`config.mk`:
```
export PLATFORM = asap7
export DESIGN_NAME = alu_src_sel_pipe
export DESIGN_NICKNAME = d
export VERILOG_FILES = /design/src/rtl/alu_src_sel_pipe.sv
export SDC_FILE = /design/constraint.sdc
export NUM_CORES = 1
export LEC_CHECK = 0
export BUFFER_PORTS_ARGS = -buffer_cell BUFx2_ASAP7_75t_R
export CORE_ASPECT_RATIO = 1.5
export CORE_MARGIN = 1
export CORE_UTILIZATION = 45
export CORNER = TC
export DETAILED_ROUTE_END_ITERATION = 8
export PLACE_DENSITY = 0.69
export SYNTH_ARGS = -nofsm -noshare
export SYNTH_HDL_FRONTEND = slang
export SYNTH_SLANG_ARGS = --single-unit
```
`constraint.sdc`:
```
# times in ps, capacitances in fF
create_clock -name clk -period 320 [get_ports clk]
set_input_delay 32 -clock clk [delete_from_list [all_inputs] [get_ports clk]]
set_output_delay 32 -clock clk [all_outputs]
set_load 3 [all_outputs]
```
`src/rtl/alu_src_sel_pipe.sv`:
```
// Pipelined ALU source-B operand selector: picks one of NUM_IN operands,
// applies immediate extension and queues the result in a 2-entry buffer.
module alu_src_sel_pipe #(
  parameter int WIDTH  = 32,
  parameter int NUM_IN = 4,
  parameter int SEL_W  = 2,
  parameter int IMM_W  = 16
) (
  input  logic                    clk,
  input  logic                    reset,
  input  logic [NUM_IN*WIDTH-1:0] in_data,
  input  logic [SEL_W-1:0]        sel,
  input  logic [1:0]              ext_mode,
  input  logic                    in_valid,
  output logic                    in_ready,
  output logic [WIDTH-1:0]        out_data,
  output logic                    out_valid,
  input  logic                    out_ready,
  output logic                    sel_err,
  input  logic                    err_clr
);

  typedef enum logic [1:0] {
    EMPTY = 2'd0,
    ONE   = 2'd1,
    FULL  = 2'd2
  } state_t;

  state_t           state, state_next;
  logic [WIDTH-1:0] head, tail, head_next, tail_next;
  logic [WIDTH-1:0] raw, sext, res;
  logic             illegal, push, pop;

  // Out-of-range selects yield a zero operand rather than an X or alias
  always_comb begin
    raw = '0;
    for (int k = 0; k < NUM_IN; k++) begin
      if (sel == SEL_W'(k)) raw = in_data[k*WIDTH +: WIDTH];
    end
  end

  assign illegal = (32'(sel) >= NUM_IN);
  assign sext    = {{(WIDTH-IMM_W){raw[IMM_W-1]}}, raw[IMM_W-1:0]};

  always_comb begin
    res = raw;
    case (ext_mode)
      2'b00:   res = raw;
      2'b01:   res = sext;
      2'b10:   res = {{(WIDTH-IMM_W){1'b0}}, raw[IMM_W-1:0]};
      default: res = sext << 2;
    endcase
  end

  // Ready depends only on registered occupancy, so no out_ready -> in_ready path
  assign in_ready  = (state != FULL);
  assign out_valid = (state != EMPTY);
  assign out_data  = head;
  assign push      = in_valid & in_ready;
  assign pop       = out_valid & out_ready;

  always_comb begin
    state_next = state;
    head_next  = head;
    tail_next  = tail;
    case (state)
      EMPTY: begin
        if (push) begin
          head_next  = res;
          state_next = ONE;
        end
      end
      ONE: begin
        if (push && pop) begin
          head_next = res;
        end else if (push) begin
          tail_next  = res;
          state_next = FULL;
        end else if (pop) begin
          state_next = EMPTY;
        end
      end
      FULL: begin
        if (pop) begin
          head_next  = tail;
          state_next = ONE;
        end
      end
      default: state_next = EMPTY;
    endcase
  end

  // A set in the same cycle as err_clr takes priority over the clear
  always_ff @(posedge clk or posedge reset) begin
    if (reset) begin
      state   <= EMPTY;
      head    <= '0;
      tail    <= '0;
      sel_err <= 1'b0;
    end else begin
      state <= state_next;
      head  <= head_next;
      tail  <= tail_next;
      if (push && illegal)
        sel_err <= 1'b1;
      else if (err_clr)
        sel_err <= 1'b0;
    end
  end

endmodule

```
# Yosys cells after proc, flatten, opt, wreduce, memory -nomap -nowiden
# Index checks and enable logic that the tools add are counted.
# totals
out_inout_bits	35
inputBits	137
word_cells	43
ff_bits	66
# classes
n_reduce_logical	9
muxes	15
n_bitwise	3
n_eq_ne	13
# op_table
cell	n
32-bit 2-to-1 mux	7
32-bit case mux with 3 select lines	2
2-bit 2-to-1 mux	5
2-bit inequality test, second input constant	5
2-bit == test, second input constant	4
4-bit AND reduction	2
2-bit by 1-bit == test with 1-bit output, second input constant	3
2-bit zero test	3
2-bit case mux with 3 select lines	1
3-bit inequality test, second input constant	1
3-bit AND reduction	1
3-bit nonzero test	1
1-bit AND	2
2-bit nonzero test	1
1-bit logical AND	1
1-bit NOT	1

# Depth between registers and ports, before layout
# Gate-level depths: netlist of the first run.
# logic_depth
ltp_word	8
mapped_depth	8
ltp_nobuf	5

# Worst setup path after synthesis of the first run
# Ideal clock, no wire load.
# synth_path
path_type	flip-flop to flip-flop
start	register state[1]
end	register head[10] (netlist: out_data[10])
slack_ps	48.7
path_buffers	2
arrival_ps	244.2
path_stages_with_launch	7
synth_period_minus_slack_ps	271.3
setup_time_ps	27.1
t_required_ps	292.9
cell_sequence	DFFASRHQNx1 > AND2x2 > AO21x1 > AO22x1 > BUFx2 > BUFx2 > OAI22x1
# synth_via
elab_chain_len	5
word_cells_on_any_way	14
# synth_lines
item	line	text
start, declared	29	state_t state, state_next;
start signal, assigned	101	state <= state_next;
2-bit inequality test / 2-bit nonzero test (equally long branches)	56, 57	
1-bit AND, on equally long branches	59, 60	
1-bit logical AND	74	if (push && pop) begin
2-bit inequality test (no line)	n/a	
4-bit AND reduction (no line)	n/a	
end signal, assigned	102	head <= head_next;
end, declared	30	logic [WIDTH-1:0] head, tail, head_next, tail_next;
# Several ways; a longest one is shown, not always the timed one.
# A chain may end at the register's enable or synchronous reset.

# Worst setup path in the final report of the first run
# layout_path
start	register state[1]
end	output port in_ready
# layout_via
elab_chain_len	1
# layout_lines
item	line	text
2-bit inequality test	56	assign in_ready = (state != FULL);
end, declared	15	output logic in_ready,
# No other way between the ends.

==> results.yml, run 1 <==
finish:
  drive_gt1_frac: 0.421
  regArea_um2: 25.0
  mostFrequentLayoutCells: "171 x BUFx2, 104 x INVx1, 70 x OA211x2"
  multi_input_area_um2: 37.1
  antennaDiodeCount: 0
  nets: 931
  synthToLayoutAreaGrowth_pct: 26.6
  mostFrequentLayoutCell: "BUFx2"
  fill_cells: 887
timing:
  finClkSkew_ps: 3.19
  layout_setup_ws_ps: 8.98
  slew_viol_final: 0
  worst_slew_pin_slew_ps: 159
  hold_slack_ps: 1.84
  fin_crit_sh: 0.972
  setup-tns-final_ps: 0
  hold_viol_final: 0
  period_minus_slack_ps: 311
  setup_viol: 0
  max_freq_mhz: 3220
  rsz0062_at_grt: "no"
  relSlewSlack: 0.503
worst_setup_path:
  r2r_setup_slack_ps: 46
  timing.rr.start: "state[0]"
  cp.arrival_ps: 279
  end_kind: "primary output"
  rr_endpoint: "tail[8]"
  cp-start-kind: "register"
  path_class: "register to primary output"
  reg2reg_depth: 5
  worstPathRequired_ps: 288
  crit_path_max_fanout: 15
power:
  ir_worst_vdd_mv: 5.22
  p_per_area_mw_per_mm2: 11600
  p_leak_nw: 60.6
route:
  drc: 0
  wire_per_inst_um: 1.80
  wl_um: 1640
  antenna_left: 0
  dr.pass1.iters: 4
  drt_iter0_markers: 148
  viasPerCell: 6.49
  vias: 5913
placed_design:
  place_hpwl_um: 1310
  dp_slack_ps: 33.0
  port_buffers: 169
  gp_congestion: 0.573
global_routing:
  track_usage: 0.0930
  grt_pass1_vias: 5744
  grt_max_degree: 53
  grt_first_pass_wirelength_um: 2630
  grt_overflow: 0
cts:
  cts_max_level: 3
  clock-sinks: 66
  cts_buffer_depth: 2
  cts.clk_slew.worst_paths_ps: 22
  cts_inserted_buffers: 9
  tritoncts: "built"
  root_buffer: "BUFx4"
  clkLatencyLatePin_ps: 61
floorplanning:
  fp.dieW_um: 12.2
  rows: 56
  die_h_um: 17.4
  ios: 172
  dieArea_um2: 212
  core-area_um2: 154
  initial_core_util: 0.458
min_path:
  hold_path.class: "primary input to async pin"
synth:
  yosysWarnings: 1
  yosysUniqueCellTypes: 22
  syn_avg_cell_area_um2: 0.122
  synthCells: 578
  ys_seq_area_frac: 0.354
  ys_ff_latch: 66
  syn-cell-area_um2: 70.7
run:
  cap_viol_max_count: 0
outcome:
  status: "completed"
## power breakdown
| part | switching, mW | internal, mW | leakage [nW] |
|---|---|---|---|
| clock network | 0.0831 | 0.114 | 2.54 |
| logic | 0.218 | 0.206 | 46.3 |
| registers | 0.0638 | 0.355 | 11.8 |
## logic make-up after synthesis
kind of cell           share of synthesized area
other                                    0.00124
and+or+nand+nor                            0.209
AOI/OAI and AO/OA                          0.315
buffers and inverters                      0.120
DFF                                        0.354
## metal layers
layer	GRT usage	vias up	wire length (um)
M1	-	2345	-
M2	0.210	3114	589
M3	0.170	362	755
M4	0.0339	92	171
M5	0.0472	0	125
M6	0	0	0
M7	0	-	0
## final cells by class
class / count / share of cell area
tie cells: 67 / 0.0327
well taps: 112 / 0.0365
inverters: 105 / 0.0515
repair buffers: 189 / 0.163
clock buffers: 16 / 0.0223
multi-input cells: 356 / 0.414
flip-flops and latches: 66 / 0.279
## how the worst max path moves through the flow
stage | start | slack [ps] | end
after global routing | state[1] | 0.02 | in_ready
after global placement | sel[1] | 34 | out_data[29]
final | state[1] | 9 | in_ready
after floorplan | state[1] | 49 | out_data[10]
after detailed placement | sel[1] | 33 | out_data[20]
after CTS | state[0] | 2 | in_ready
## worst max-delay path, cell delays in order, from the launching register on
cell and delay, ps:
DFFASRHQNx1 61, BUFx3 27, INVx1 13, AND2x2 23, INVx1 24, BUFx4f 36, BUFx2 29
## registers in the layout, indices dropped and copies added, names as in the netlist
name / flops
state: 2
out_data: 32
tail: 32
## cells in the mapped netlist, drive strengths merged
library cell	count	area share
AND2	39	0.048
AND3	25	0.031
AO21	33	0.041
AO22	2	0.0037
AOI21	33	0.054
AOI22	2	0.0041
BUF	49	0.055
DFFASRHQN	66	0.35
INV	105	0.065
NAND2	67	0.083
NOR2	1	0.0012
OA21	1	0.0014
OA211	70	0.12
OA33	16	0.033
OAI22	30	0.062
OR2	3	0.0037
OR3	33	0.041
OR4	1	0.0014
TIEHI	1	0.00062
TIELO	1	0.00062
## through the flow
step	power, mW	cell area (um2)	instances	util
global route	1.08	89.5	911	0.580
detailed placement	0.849	87.2	891	0.565
finish	1.04	89.5	911	0.580
floorplan	0.741	73.5	643	-
CTS	1.04	89.2	907	0.578
global placement	0.841	87.2	891	0.565
## timing repair
action	4_1_cts	5_1_grt
hold buffers	0	1
hold endpoints to repair	0	1
setup buffers	0	3
endpoints found under the setup margin	0	1
gates resized for setup	0	1
Note: power is estimated with default switching activity, not from simulation.
==> run 2: changes to the inputs <==
Settings changed: BUFFER_PORTS_ARGS -buffer_cell BUFx2_ASAP7_75t_R to -buffer_cell BUFx4_ASAP7_75t_R, REMOVE_ABC_BUFFERS set to 1.
==> results.yml, run 2 (synthesis results as in run 1) <==
timing:
  fin_crit_sh: 0.942
  max_freq_mhz: 3320
  hold_viol_final: 0
  hold_slack_ps: 3.14
  slew_viol_final: 0
  rsz0062_at_grt: "no"
  period_minus_slack_ps: 302
  worst_slew_pin_slew_ps: 127
  finClkSkew_ps: 4.15
  relSlewSlack: 0.602
  setup_viol: 0
placed_design:
  port_buffers: 169
  gp_congestion: 0.533
  place_hpwl_um: 1390
  dp_cells: 893
floorplanning:
  dieArea_um2: 212
  core-area_um2: 154
  die_h_um: 17.4
  ios: 172
  fp.dieW_um: 12.2
  initial_core_util: 0.458
  rows: 56
worst_setup_path:
  cp.arrival_ps: 270
  crit_path_max_fanout: 13
  worstPathRequired_ps: 288
  critical_path_buf_inv_count: 4
  path_class: "register to primary output"
  cpPeakStageDelay_ps: 64
  path_cells: "INVx1 -> AND2x2 -> INVx2 -> BUFx3 -> BUFx4"
  cp-start-kind: "register"
  slowest_stage: "DFFASRHQNx1"
  end_kind: "primary output"
  critPathTopFamily: "buffers and inverters"
finish:
  antennaDiodeCount: 0
  mostFrequentLayoutCells: "178 x BUFx4, 103 x INVx1, 70 x OA211x2"
  nets: 931
  drive_gt1_frac: 0.421
  mostFrequentLayoutCell: "BUFx4"
  synthToLayoutAreaGrowth_pct: 33.6
  final_cells: 910
global_routing:
  grt_overflow: 0
  track_usage: 0.108
  grt_first_pass_wirelength_um: 2950
  grt_pass1_vias: 6168
  grt_max_degree: 41
power:
  p_seq_frac: 0.384
  power.share.clock: 0.181
  p_per_area_mw_per_mm2: 11500
  ir_worst_vdd_mv: 4.37
  p_leak_nw: 69.7
  p_int_uw: 715
  power_switching_uw: 371
  p_comb_frac: 0.435
  switching_share: 0.341
route:
  wl_um: 1860
  antenna_left: 0
  dr.pass1.iters: 4
  wire_per_inst_um: 2.04
  vias: 6217
  drt_iter0_markers: 157
  viasPerCell: 6.83
  drc: 0
cts:
  tritoncts: "built"
  cts_buffer_depth: 2
  cts.clk_slew.worst_paths_ps: 22
  cts_max_level: 3
  cts_inserted_buffers: 9
  clkLatencyLatePin_ps: 62
  clock-sinks: 66
  root_buffer: "BUFx4"
min_path:
  hold_path.class: "primary input to async pin"
outcome:
  status: "completed"
run:
  cap_viol_max_count: 0
==> run 2: changes by cell type in the layout (fill, tap and decap cells not counted), sizes merged <==
cell	before	now
BUF	205	204
==> run 2: path summary, 6_finish.rpt <==
kind | slack (ps) | from | cells after the start | to
max | 18 | state[1] | 5 | in_ready
min | 3 | reset | 2 | out_data[0]
max reg2reg | 38 | state[1] | 7 | out_data[22]
min reg2reg | 56 | out_data[11] | 1 | out_data[11]
max in group asynchronous | 214 | reset | 3 | out_data[10]
min in group clk | 20 | out_ready | 4 | state[1]
==> run 2: layout make-up <==
type	instances	area, um2
multi-input cells	356	37.1
well taps	112	3.27
inverters	105	4.62
repair buffers	189	19.6
fillers	922	59.9
tie cells	67	2.93
clock buffers	15	1.95
flip-flops and latches	66	25.0
==> run 2: power groups by stage <==
stage / logic, mW / registers [mW] / clock network, mW
2_1_floorplan: 0.304 / 0.416 / 0
3_3_place_gp: 0.468 / 0.422 / 0
4_1_cts: 0.475 / 0.417 / 0.198
5_1_grt: 0.494 / 0.422 / 0.206
3_5_place_dp: 0.473 / 0.424 / 0
6_report: 0.473 / 0.417 / 0.197
==> run 2: per-stage QoR <==
step,TNS (ps),util,setup slack [ps],area (um2),total power [mW]
final,0,0.612,18.5,94.4,1.09
after global routing,0,0.612,7.17,94.4,1.12
after CTS,0,0.611,18.4,94.4,1.09
after detailed placement,0,0.598,12.0,92.3,0.897
after global placement,0,0.598,9.57,92.3,0.890
after floorplan,-1105,-,-108,69.6,0.720
==> run 2: layer usage <==
| metal | global-route usage | routed length, um | vias up | share of wire |
|---|---|---|---|---|
| M7 | 0 | 0 | - | 0 |
| M6 | 0 | 0 | 0 | 0 |
| M3 | 0.236 | 979 | 449 | 0.53 |
| M1 | - | - | 2344 | - |
| M5 | 0.0466 | 116 | 2 | 0.062 |
| M2 | 0.213 | 579 | 3314 | 0.31 |
| M4 | 0.0290 | 183 | 108 | 0.098 |
==> run 2: timing repair <==
item | CTS | global route
hold buffers | 0 | 1
endpoints found under the hold margin | 0 | 1
setup buffers | 1 | 0
resized for setup | 1 | 0
setup endpoints to repair | 1 | 0
